$ cat src/rtl/alu_seq.sv
// alu_seq: multi-cycle execute ALU. It runs add/nand/sub/passb in one cycle.
// Shifts step one bit per cycle and multiply is shift-add, one multiplier bit per cycle.
// Ports: i_clk, i_rst (sync high), i_valid/o_ready request handshake,
// i_op/i_ina/i_inb operands, o_valid/i_ready result handshake,
// o_out result, o_eq/o_zero/o_carry/o_ovf flags held with o_out.
module alu_seq #(
  parameter int p_WORD_LEN = 16,
  parameter bit p_MUL_EN   = 1'b1
) (
  input  logic                  i_clk,
  input  logic                  i_rst,
  input  logic                  i_valid,
  output logic                  o_ready,
  input  logic [2:0]            i_op,
  input  logic [p_WORD_LEN-1:0] i_ina,
  input  logic [p_WORD_LEN-1:0] i_inb,
  output logic                  o_valid,
  input  logic                  i_ready,
  output logic [p_WORD_LEN-1:0] o_out,
  output logic                  o_eq,
  output logic                  o_zero,
  output logic                  o_carry,
  output logic                  o_ovf
);
  localparam int W  = p_WORD_LEN;
  localparam int LW = $clog2(W);
  localparam int CW = LW + 1;

  localparam logic [1:0] S_IDLE = 2'd0;
  localparam logic [1:0] S_BUSY = 2'd1;
  localparam logic [1:0] S_DONE = 2'd2;

  localparam logic [2:0] OP_ADD   = 3'd0;
  localparam logic [2:0] OP_NAND  = 3'd1;
  localparam logic [2:0] OP_SUB   = 3'd2;
  localparam logic [2:0] OP_SHL   = 3'd3;
  localparam logic [2:0] OP_SHR   = 3'd4;
  localparam logic [2:0] OP_SRA   = 3'd5;
  localparam logic [2:0] OP_MUL   = 3'd6;
  localparam logic [2:0] OP_PASSB = 3'd7;

  logic [1:0]    state_q, state_d;
  logic [2:0]    op_q, op_d;
  logic [W-1:0]  a_q, a_d;
  logic [W-1:0]  b_q, b_d;
  logic [W-1:0]  hi_q, hi_d;
  logic [W-1:0]  out_q, out_d;
  logic [CW-1:0] cnt_q, cnt_d;
  logic          eq_q, eq_d;
  logic          zero_q, zero_d;
  logic          carry_q, carry_d;
  logic          ovf_q, ovf_d;

  logic [W:0]    add_s, sub_s, mul_s;
  logic [LW-1:0] amt;
  logic [W-1:0]  shl_v, shr_v, sra_v;
  logic [W-1:0]  res;
  logic          res_c, res_v, fin;

  assign add_s = {1'b0, i_ina} + {1'b0, i_inb};
  assign sub_s = {1'b0, i_ina} + {1'b0, ~i_inb}
               + {{W{1'b0}}, 1'b1};
  assign amt   = i_inb[LW-1:0];

  assign shl_v = {a_q[W-2:0], 1'b0};
  assign shr_v = {1'b0, a_q[W-1:1]};
  assign sra_v = {a_q[W-1], a_q[W-1:1]};

  // {hi,b} is the product register; b shifts out
  // multiplier bits as product bits shift in.
  assign mul_s = {1'b0, hi_q}
               + (b_q[0] ? {1'b0, a_q} : '0);

  always_comb begin
    state_d = state_q;
    op_d    = op_q;
    a_d     = a_q;
    b_d     = b_q;
    hi_d    = hi_q;
    cnt_d   = cnt_q;
    out_d   = out_q;
    eq_d    = eq_q;
    zero_d  = zero_q;
    carry_d = carry_q;
    ovf_d   = ovf_q;
    res     = '0;
    res_c   = 1'b0;
    res_v   = 1'b0;
    fin     = 1'b0;
    unique case (state_q)
      S_IDLE: begin
        if (i_valid) begin
          op_d = i_op;
          a_d  = i_ina;
          b_d  = i_inb;
          hi_d = '0;
          eq_d = (i_ina == i_inb);
          fin  = 1'b1;
          case (i_op)
            OP_ADD: begin
              res   = add_s[W-1:0];
              res_c = add_s[W];
              res_v = (i_ina[W-1] == i_inb[W-1])
                    && (add_s[W-1] != i_ina[W-1]);
            end
            OP_NAND: res = ~(i_ina & i_inb);
            OP_SUB: begin
              res   = sub_s[W-1:0];
              res_c = sub_s[W];
              res_v = (i_ina[W-1] != i_inb[W-1])
                    && (sub_s[W-1] != i_ina[W-1]);
            end
            OP_SHL, OP_SHR, OP_SRA: begin
              if (amt == '0) begin
                res = i_ina;
              end else begin
                fin     = 1'b0;
                cnt_d   = CW'(amt);
                state_d = S_BUSY;
              end
            end
            OP_MUL: begin
              if (p_MUL_EN) begin
                fin     = 1'b0;
                cnt_d   = CW'(W);
                state_d = S_BUSY;
              end
            end
            OP_PASSB: res = i_inb;
            default: res = '0;
          endcase
        end
      end
      S_BUSY: begin
        cnt_d = cnt_q - CW'(1);
        case (op_q)
          OP_SHL: a_d = shl_v;
          OP_SHR: a_d = shr_v;
          OP_SRA: a_d = sra_v;
          OP_MUL: begin
            hi_d = mul_s[W:1];
            b_d  = {mul_s[0], b_q[W-1:1]};
          end
          default: a_d = a_q;
        endcase
        if (cnt_q == CW'(1)) begin
          fin   = 1'b1;
          res   = (op_q == OP_MUL) ? b_d : a_d;
          res_v = (op_q == OP_MUL) && (hi_d != '0);
        end
      end
      S_DONE: begin
        if (i_ready) state_d = S_IDLE;
      end
      default: state_d = S_IDLE;
    endcase
    if (fin) begin
      state_d = S_DONE;
      out_d   = res;
      zero_d  = (res == '0);
      carry_d = res_c;
      ovf_d   = res_v;
    end
  end

  always_ff @(posedge i_clk) begin
    if (i_rst) begin
      state_q <= S_IDLE;
      op_q    <= '0;
      a_q     <= '0;
      b_q     <= '0;
      hi_q    <= '0;
      cnt_q   <= '0;
      out_q   <= '0;
      eq_q    <= 1'b0;
      zero_q  <= 1'b0;
      carry_q <= 1'b0;
      ovf_q   <= 1'b0;
    end else begin
      state_q <= state_d;
      op_q    <= op_d;
      a_q     <= a_d;
      b_q     <= b_d;
      hi_q    <= hi_d;
      cnt_q   <= cnt_d;
      out_q   <= out_d;
      eq_q    <= eq_d;
      zero_q  <= zero_d;
      carry_q <= carry_d;
      ovf_q   <= ovf_d;
    end
  end

  assign o_ready = (state_q == S_IDLE);
  assign o_valid = (state_q == S_DONE);
  assign o_out   = out_q;
  assign o_eq    = eq_q;
  assign o_zero  = zero_q;
  assign o_carry = carry_q;
  assign o_ovf   = ovf_q;

endmodule

$ cat config.mk
export PLATFORM = asap7
export DESIGN_NAME = alu_seq
export DESIGN_NICKNAME = d
export VERILOG_FILES = /design/src/rtl/alu_seq.sv
export SDC_FILE = /design/constraint.sdc
export NUM_CORES = 1
export LEC_CHECK = 0
export CAP_MARGIN = 15
export CORE_ASPECT_RATIO = 1.75
export CORE_MARGIN = 1.5
export CORE_UTILIZATION = 59
export CORNER = TC
export DETAILED_ROUTE_END_ITERATION = 12
export DONT_BUFFER_PORTS = 1
export PLACE_DENSITY = 0.86
export SKIP_LAST_GASP = 1
export SLEW_MARGIN = 20
export SYNTH_ARGS = -nofsm -noshare
export SYNTH_HDL_FRONTEND = slang
export SYNTH_SLANG_ARGS = --single-unit
$ cat constraint.sdc
# times in ps, capacitances in fF
create_clock -name i_clk -period 809 [get_ports i_clk]
set_input_delay 161.8 -clock i_clk [delete_from_list [all_inputs] [get_ports i_clk]]
set_output_delay 161.8 -clock i_clk [all_outputs]
set_load 3 [all_outputs]
# Yosys cells after proc, flatten, opt, wreduce, memory -nomap -nowiden
# Index checks and enable logic that the tools add are counted.
# totals
reg_bits	78
in_bits	39
output_inout_bits	22
elab_cells	104
# classes
n_addsub	5
eq_ne	28
mux	39
bitwise	4
n_reduce_logical	16
# op_table
op	count
16-bit 2-to-1 mux	11
16-bit one-hot mux with 2 select lines	4
16-bit one-hot mux with 5 select lines	1
16-bit by 16-bit adder with 17-bit output	3
16-bit one-hot mux with 3 select lines	1
16-bit inverter	2
3-bit == test, second input constant	7
5-bit one-hot mux with 2 select lines	2
17-bit by 1-bit adder with 17-bit output, second input constant	1
16-bit AND	1
16-bit == test	1
16-bit logical NOT	1
16-bit nonzero test	1
5-bit 2-to-1 mux	2
1-bit one-hot mux with 2 select lines	5
5-bit AND reduction	2
3-bit by 2-bit == test with 1-bit output, second input constant	3
2-bit 2-to-1 mux	4
1-bit 2-to-1 mux	7
3-bit by 1-bit != test with 1-bit output, second input constant	2
2-bit one-hot mux with 3 select lines	1
5-bit by 1-bit == test with 1-bit output, second input constant	1
5-bit by 1-bit subtractor with 5-bit output, second input constant	1
4-bit logical NOT	1
21 further kinds	27

# Depth between registers and ports, before layout
# Gate-level depths: netlist of the first run.
# depth
ltp_word	8
mapped_depth	16
ltp_nobuf	14

# Worst setup path before layout of the first run
# OpenSTA, ideal clock, no wires.
# synth_path
path_kind	input to register
from	input i_ina[0]
to	register zero_q (netlist: o_zero)
setup_ps	19.8
t_arrival_ps	572.1
path_slack_ps	217.1
cell_stages	14
n_path_buf	1
cell_sequence	BUFx6f -> INVx1 -> AND2x2 -> FAx1 -> AND3x1 -> AO21x1 -> AO222x2 -> AO21x1 -> AOI22x1 -> AND5x1 -> AND5x1 -> AND5x1 -> AND5x1 -> AO31x2
# synth_between
elab_chain_len	6
word_cells_on_any_way	10
# synth_lines
element	line_no	text
from (decl)	15	input logic [p_WORD_LEN-1:0] i_ina,
16-bit by 16-bit adder with 17-bit output / 16-bit AND (equally long branches)	61, 106	
17-bit by 1-bit adder with 17-bit output / 16-bit inverter (equally long branches)	62, 106	
16-bit one-hot mux with 5 select lines (*)	99	case (i_op)
16-bit 2-to-1 mux (*)	92	if (i_valid) begin
16-bit one-hot mux with 2 select lines (*)	90	unique case (state_q)
16-bit logical NOT (*)	160	zero_d = (res == '0);
to (signal assigned)	188	zero_q <= zero_d;
to (decl)	50	logic zero_q, zero_d;
# Mark *: on every way between the ends. The rest lies on a longest branch, timed or not.
# A chain may end at the register's enable or synchronous reset.

# Worst setup path after layout of the first run
# layout_path
from	register state_q[0]
to	register zero_q (netlist: o_zero)
# layout_between
elab_chain_len	3
word_cells_on_any_way	5
# layout_lines
element	line_no	text
from (decl)	42	logic [1:0] state_q, state_d;
from (signal assigned)	180	state_q <= state_d;
2-bit by 1-bit == test with 1-bit output / 2-bit logical NOT (equally long branches)	90	
16-bit one-hot mux with 2 select lines	90	
16-bit logical NOT	160	
# Several ways; a longest one is shown, not always the timed one.

==> results.yml, run 1 <==
outcome:
  status: "finished clean"
synth:
  yosysUniqueCellTypes: 49
  synth_warnings: 1
  syn_nets: 1153
  ys_seq_area_share_pct: 17.75
  postSynth.asyncResetShare_pct: 0
  syn-instance-count: 1110
  synth_top_flop_cell: "DFFHQNx1"
  avgSynthCellArea_sq_um: 0.1154
  synth-seq-cells: 78
  synth_area_sq_um: 128.1
drt:
  drt_first_pass_iters: 4
  drtIter0Drc: 290
  drt_wl_total_um: 3149
  ant_nets: 0
  viasPerCell: 8.647
  drc: 0
  num_vias: 10140
  wl_per_cell_um: 2.685
cts:
  clockBufferDepth: 2
  hold_buffers: 0
  cts_root_buf: "BUFx4"
  cts_tree: "built"
  cts_setup_buffers: 0
  ctsResizeCount: 0
  cts.reportedPaths.clkPinSlew_ps: 27
  clock_sinks: 78
  htree_levels: 3
  cts_buffers: 9
  clkLatencyLatePin_ps: 66
min_path:
  worstHoldPathCells: 1
  min_from: "o_out[13]"
  hold_path_class: "flip-flop to flip-flop"
  min_to: "o_out[13]"
worst_setup_path:
  r2r_slack_ps: 192
  worstReg2RegStart: "state_q[0]"
  r2r-end: "o_zero"
  crit_arrival_ps: 673
  path_class: "flip-flop to flip-flop"
  path_max_fanout: 32
  cp.required_ps: 864
  start_kind: "flip-flop"
  r2r_cells: 9
  end_kind: "flip-flop"
finish:
  drive_gt1_share_pct: 35.79
  antenna-diode-count: 0
  final_cell_mix: "99 x INVx1, 95 x AO21x1, 79 x AND2x2, 78 x DFFHQNx1, 59 x OA21x2"
  final_util_pct: 59.31
  nets: 1069
  layout_commonest_cell: "INVx1"
  area_growth_pct: -1.309
  fillCellCount: 1107
timing:
  fin_skew_ps: 4.523
  fin_crit_ps: 617.2
  fin_crit_sh_pct: 76.29
  setup_slack_ps: 191.8
  max_freq_mhz: 1620
  rsz0062_at_grt: "no"
  setup_tns_ps: 0
  worst_slew_pin_slew_ps: 177.0
  relSlewSlack_pct: 44.69
  hold_slack_ps: 59.26
  final_hold_viol_count: 0
  finalSetupViolCount: 0
  drv_slew: 0
power:
  combPwrFrac_pct: 36.9
  p_int_mw: 0.2480
  p_per_area_nw_per_um2: 3003
  peakVddDrop_uv: 1838
  p_clk_share_pct: 25.5
  p_seq_share_pct: 37.6
  power.switching_mw: 0.1317
  swShare_pct: 34.67
  p_leak_nw: 108.7
die:
  core_sq_um: 213.2
  initial_core_util_pct: 60.09
  dieArea_sq_um: 318.1
  die_x_um: 14.14
  placementRows: 71
  die_h_um: 22.50
  boundaryPins: 61
grt:
  grt_max_degree: 48
  track_usage_pct: 11.82
  overflow: 0
  first_global_vias: 9157
  grt_first_pass_wirelength_um: 4781
placement:
  routabilityCongestion: 0.6122
  hpwl_um: 2450
  io_buffers: 0
  pre_cts_slack_ps: 195.4
run:
  max-cap-violations: 0
==> sequential cells by signal (all words and copies together) (netlist names), 2 cells and up <==
name     flops
o_out       16
cnt_q        5
hi_q        16
a_q         16
b_q         16
state_q      2
op_q         3
==> final cells by class <==
cell class / count / area, sq um / share of cell area [%]
inverters: 102 / 4.549 / 3.597
flip-flops and latches: 78 / 22.74 / 17.98
clock inverters: 3 / 0.2187 / 0.1729
clock buffers: 13 / 2.070 / 1.637
well taps: 142 / 4.141 / 3.274
multi-input cells: 830 / 92.31 / 72.99
repair buffers: 5 / 0.4374 / 0.3459
==> through the flow <==
step                      power, mW  std cells  area, sq um
final                        0.3798       1173        126.5
after detailed placement     0.2855       1157        124.2
after CTS                    0.3769       1173        126.5
after global placement       0.2840       1157        124.2
after global routing         0.3878       1173        126.5
after floorplan              0.2839       1110        128.1
==> cells in the mapped netlist (all sizes together) (16+ instances only) <==
cell | number | area [sq um]
INV | 102 | 4.549
XOR2 | 18 | 2.887
OAI22 | 16 | 2.333
OR2 | 37 | 3.266
AOI21 | 20 | 2.333
OA21 | 59 | 6.022
AO21 | 96 | 8.413
OA211 | 44 | 5.132
DFFHQN | 78 | 22.74
AND2 | 80 | 7.057
AO221 | 17 | 2.479
AND3 | 49 | 4.301
NAND2 | 49 | 4.287
MAJ | 32 | 4.199
XNOR2 | 54 | 8.733
AOI211 | 26 | 4.549
NOR2 | 52 | 4.549
OAI21 | 17 | 1.983
AO32 | 30 | 3.499
OR3 | 51 | 4.461
BUF | 100 | 8.544
==> per-layer routing <==
| layer | GRT usage [%] | vias to the layer above | wire [um] |
|---|---|---|---|
| M7 | 0 | - | 0 |
| M3 | 28.66 | 757 | 1818 |
| M1 | - | 3758 | - |
| M2 | 20.39 | 5513 | 846 |
| M5 | 4.932 | 2 | 185 |
| M4 | 2.408 | 111 | 298 |
| M6 | 0 | 2 | 0 |
==> worst max-delay path: stages, from the launching register on <==
cell	delay, ps
DFFHQNx1	105
INVx2	51
AND2x2	83
AND3x1	87
OR2x2	64
AND5x1	48
AND5x1	46
AND5x1	43
AND5x1	45
AO31x2	22
==> worst max path at each step <==
stage,start,end,slack [ps]
after detailed placement,i_op[1],o_zero,195
after global routing,state_q[0],o_zero,193
after CTS,state_q[0],o_zero,205
after floorplan,i_ina[0],o_zero,217
after global placement,i_op[1],o_zero,200
final,state_q[0],o_zero,192
==> logic make-up (layout without fill, tap and decap cells) <==
| kind of cell | after synthesis | count (layout) | synth area share, % |
|---|---|---|---|
| AO/OA/AOI/OAI | 365 | 365 | 33.83 |
| XOR/XNOR | 72 | 72 | 9.068 |
| adder cells (fa/ha/maj) | 36 | 36 | 3.914 |
| buffers and inverters | 202 | 123 | 10.22 |
| flip-flops | 78 | 78 | 17.75 |
| AND/OR/NAND/NOR | 357 | 357 | 25.22 |
==> power by group through the flow <==
stage | logic, mW | clock network, mW | registers [mW]
2_1_floorplan | 0.146 | 0 | 0.138
3_3_place_gp | 0.137 | 0 | 0.147
3_5_place_dp | 0.138 | 0 | 0.147
4_1_cts | 0.139 | 0.0957 | 0.143
5_1_grt | 0.144 | 0.0997 | 0.144
6_report | 0.140 | 0.0968 | 0.143
Note: power is estimated with default switching activity, not from simulation.
==> run 2, diff against run 1 <==
- PLACE_DENSITY: 0.86 -> 0.89
- clock period: 809 -> 556 ps (I/O delays scaled with it)
==> results.yml, run 2 (synthesized netlist as in run 1, its figures left out) <==
die:
  die_x_um: 14.14
  placementRows: 71
  initial_core_util_pct: 60.09
  boundaryPins: 61
  dieArea_sq_um: 318.1
  core_sq_um: 213.2
  die_h_um: 22.50
drt:
  drt_first_pass_iters: 4
  ant_nets: 0
  drc: 0
  wl_per_cell_um: 2.662
  drtIter0Drc: 231
  viasPerCell: 8.645
  num_vias: 10310
  drt_wl_total_um: 3176
timing:
  finalSetupViolCount: 0
  rsz0062_at_grt: "no"
  fin_skew_ps: 4.531
  setup_tns_ps: 0
  fin_crit_ps: 518.2
  drv_slew: 0
  setup_slack_ps: 37.84
  relSlewSlack_pct: 46.31
  final_hold_viol_count: 0
  max_freq_mhz: 1930
  worst_slew_pin_slew_ps: 171.8
  fin_crit_sh_pct: 93.20
min_path:
  hold_path_class: "input port to flip-flop"
cts:
  cts_root_buf: "BUFx4"
  clockBufferDepth: 2
  cts_buffers: 9
  hold_buffers: 0
  clkLatencyLatePin_ps: 66
  clock_sinks: 78
  cts.reportedPaths.clkPinSlew_ps: 26
  htree_levels: 3
  cts_setup_buffers: 0
  ctsResizeCount: 0
  cts_tree: "built"
worst_setup_path:
  max_stage_delay_ps: 65
  crit_chain: "OR3x1, INVx1, FAx1, NOR3x1, AO221x1, AO32x1, AO21x1, AO32x1, XNOR2x2, OA21x2, AND3x1, AND4x1, AOI211x1, OA31x2"
  crit_family: "compound AO/OA/AOI/OAI gates"
  crit_arrival_ps: 583
  end_kind: "flip-flop"
  cp.required_ps: 621
  critPathMostFrequentCell: "AO32x1"
  worst-path-buf-inv: 1
  start_kind: "flip-flop"
  path_max_fanout: 4
  path_class: "flip-flop to flip-flop"
  slowest_stage: "DFFHQNx1"
placement:
  routabilityCongestion: 0.5877
  hpwl_um: 2472
  pre_cts_slack_ps: 21.80
  placed_cell_area_sq_um: 125.9
  io_buffers: 0
  dp.cells: 1177
grt:
  track_usage_pct: 11.81
  first_global_vias: 9364
  overflow: 0
  grt_first_pass_wirelength_um: 4784
  grt_max_degree: 48
finish:
  fin_area_sq_um: 128.0
  final_util_pct: 60.01
  drive_gt1_share_pct: 37.01
  final_cell_count_no_fill: 1193
  nets: 1089
  final_cell_mix: "99 x INVx1, 95 x AO21x1, 79 x AND2x2, 78 x DFFHQNx1, 59 x OA21x2"
  antenna-diode-count: 0
  layout_commonest_cell: "INVx1"
  area_growth_pct: -0.1366
power:
  p_per_area_nw_per_um2: 4254
  p_leak_nw: 111.1
  peakVddDrop_uv: 2696
run:
  max-cap-violations: 0
outcome:
  status: "finished clean"
## run 2: cell types whose count changed in the layout (fill, tap and decap cells not counted)
cell,change
BUFx2,-1
BUFx4f,+2
INVx5,+1
BUFx24,-1
INVx3,-1
BUFx3,+20
## run 2: worst paths after layout
check / from / end / slack [ps] / depth (start not counted)
worst max register to register: hi_q[0] / o_ovf / 38 / 14
worst min-delay path: i_rst / cnt_q[3] / 38 / 1
worst max-delay path: hi_q[0] / o_ovf / 38 / 14
worst min register to register: o_out[13] / o_out[13] / 60 / 1
## run 2: metal layers
| layer | global-route usage, % | up-vias | wire [um] |
|---|---|---|---|
| M7 | 0 | - | 0 |
| M6 | 0 | 0 | 0 |
| M5 | 4.693 | 2 | 195 |
| M4 | 2.660 | 146 | 351 |
| M3 | 28.77 | 864 | 1822 |
| M2 | 20.20 | 5506 | 807 |
| M1 | - | 3795 | - |
## run 2: layout make-up
cell class	instances	area (sq um)
timing repair buffer	25	2.187
fill	1079	85.28
multi-input combinational	830	92.31
clock buffer	13	1.793
clock inverter	3	0.2479
inverter	102	4.549
tap	142	4.141
sequential	78	22.74
## run 2: report_power, final
| group | total [mW] | internal (mW) | switching [mW] | leakage, nW |
|---|---|---|---|---|
| Sequential | 0.206 | 0.185 | 0.0203 | 17.4 |
| Combinational | 0.211 | 0.103 | 0.108 | 91.0 |
| Clock | 0.128 | 0.0636 | 0.0647 | 2.65 |
| Total | 0.544 | 0.351 | 0.193 | 111 |
## run 2: per-stage QoR
stage / power, mW / hold WS (ps)
global route: 0.5555 / 36.91
floorplan: 0.4131 / 56.49
finish: 0.5444 / 37.78
CTS: 0.5399 / 39.84
detailed placement: 0.4193 / 60.13
global placement: 0.4167 / 60.02
==> run 3, diff against run 2 <==
- CAP_MARGIN: 15 -> not set
- CTS_CLUSTER_DIAMETER: not set -> 40
- MAX_ROUTING_LAYER: not set -> M5
==> results.yml, run 3 (synthesized netlist as in run 1, its figures left out) <==
drt:
  route.m3.wl_um: 1850
  ant_nets: 0
  drtIter0Drc: 330
  drc: 0
  num_vias: 10270
  dr.max_layer_used: "M5"
  viasPerCell: 8.605
  drt_wl_total_um: 3212
  wl_per_cell_um: 2.692
  wl_m2_um: 842
  wl_m4_um: 322
  drt_first_pass_iters: 4
outcome:
  status: "finished clean"
die:
  initial_core_util_pct: 60.09
  placementRows: 71
  core_sq_um: 213.2
  die_x_um: 14.14
  boundaryPins: 61
  die_h_um: 22.50
  dieArea_sq_um: 318.1
placement:
  io_buffers: 0
  routabilityCongestion: 0.6459
  hpwl_um: 2485
timing:
  fin_crit_sh_pct: 92.02
  max_freq_mhz: 1955
  fin_skew_ps: 5.142
  relSlewSlack_pct: 47.30
  fin_crit_ps: 511.6
  drv_slew: 0
  rsz0062_at_grt: "no"
  worst_slew_pin_slew_ps: 168.7
  final_hold_viol_count: 0
  finalSetupViolCount: 0
  setup_tns_ps: 0
  hold_slack_ps: 38.32
power:
  peakVddDrop_uv: 3162
  p_per_area_nw_per_um2: 4246
  p_leak_nw: 111.0
worst_setup_path:
  crit_end: "o_ovf"
  r2r_cells: 14
  end_kind: "flip-flop"
  r2r_slack_ps: 44
  cp.required_ps: 619
  r2r-end: "o_ovf"
  path_class: "flip-flop to flip-flop"
  path_max_fanout: 4
  crit_arrival_ps: 575
  start_kind: "flip-flop"
  timing.critical_path.from: "b_q[0]"
  worstReg2RegStart: "b_q[0]"
finish:
  nets: 1089
  area_growth_pct: -0.1600
  antenna-diode-count: 0
  layout_commonest_cell: "INVx1"
  drive_gt1_share_pct: 37.01
  final_cell_mix: "99 x INVx1, 95 x AO21x1, 79 x AND2x2, 78 x DFFHQNx1, 59 x OA21x2"
grt:
  first_global_vias: 9273
  grt_max_degree: 48
  overflow: 0
  track_usage_pct: 15.53
  grt_first_pass_wirelength_um: 4809
cts:
  clock_sinks: 78
  clockBufferDepth: 2
  cts_buffers: 9
  cts.reportedPaths.clkPinSlew_ps: 25
  hold_buffers: 0
  clkLatencyLatePin_ps: 67
  htree_levels: 3
  ctsResizeCount: 0
  cts_setup_buffers: 0
  cts_tree: "built"
  cts_root_buf: "BUFx4"
min_path:
  hold_path_class: "input port to flip-flop"
run:
  max-cap-violations: 0
run 3: changes by cell type in the layout (fill, tap and decap cells not counted):
cell   before  now
INVx5       2    1
BUFx2       0    2
INVx3       2    1
run 3: routing by layer:
| layer | vias up | track usage, % |
|---|---|---|
| M1 | 3796 | - |
| M2 | 5534 | 20.36 |
| M3 | 776 | 29.03 |
| M4 | 160 | 2.471 |
| M5 | 0 | 5.033 |
| M6 | 0 | - |
| M7 | - | - |
run 3: report_power, final:
| part | switching, mW | internal, mW | leakage, nW |
|---|---|---|---|
| sequential | 0.0205 | 0.185 | 17.4 |
| clock | 0.0614 | 0.0652 | 2.58 |
| combinational | 0.108 | 0.103 | 91.0 |
| total | 0.190 | 0.353 | 111 |
run 3: critical path, stage by stage, from the launching register on:
cell,delay [ps]
DFFHQNx1,66
OR3x1,24
INVx1,17
FAx1,55
NOR3x1,32
AO221x1,41
AO32x1,38
AO21x1,30
AO32x1,42
XNOR2x2,33
OA21x2,22
AND3x1,26
AND4x1,31
AOI211x1,21
OA31x2,29
run 3: final cells by class:
type	instances	area, sq um
clock inverter	1	0.07290
sequential	78	22.74
inverter	102	4.549
tap	142	4.141
fill	1067	85.31
timing repair buffer	25	2.187
multi-input combinational	830	92.31
clock buffer	15	1.939
run 3: how the worst min path moves through the flow:
stage	start	endpoint	slack (ps)	depth (start not counted)
3_5_place_dp	o_out[13]	o_out[13]	61	1
5_1_grt	i_rst	hi_q[0]	40	1
6_report	i_rst	cnt_q[2]	38	1
4_1_cts	i_rst	hi_q[0]	41	1
3_3_place_gp	o_out[13]	o_out[13]	60	1
2_1_floorplan	o_out[13]	o_out[13]	56	1
run 3: through the flow:
stage	util [%]	total power [mW]	instance area [sq um]	std cells	setup slack [ps]
2_1_floorplan	-	0.4131	128.1	1110	0.8988
3_3_place_gp	59.05	0.4167	125.9	1177	24.63
3_5_place_dp	59.05	0.4195	125.9	1177	21.22
4_1_cts	60.00	0.5376	127.9	1193	43.78
5_1_grt	60.00	0.5532	127.9	1193	29.08
6_report	60.00	0.5432	127.9	1193	44.37
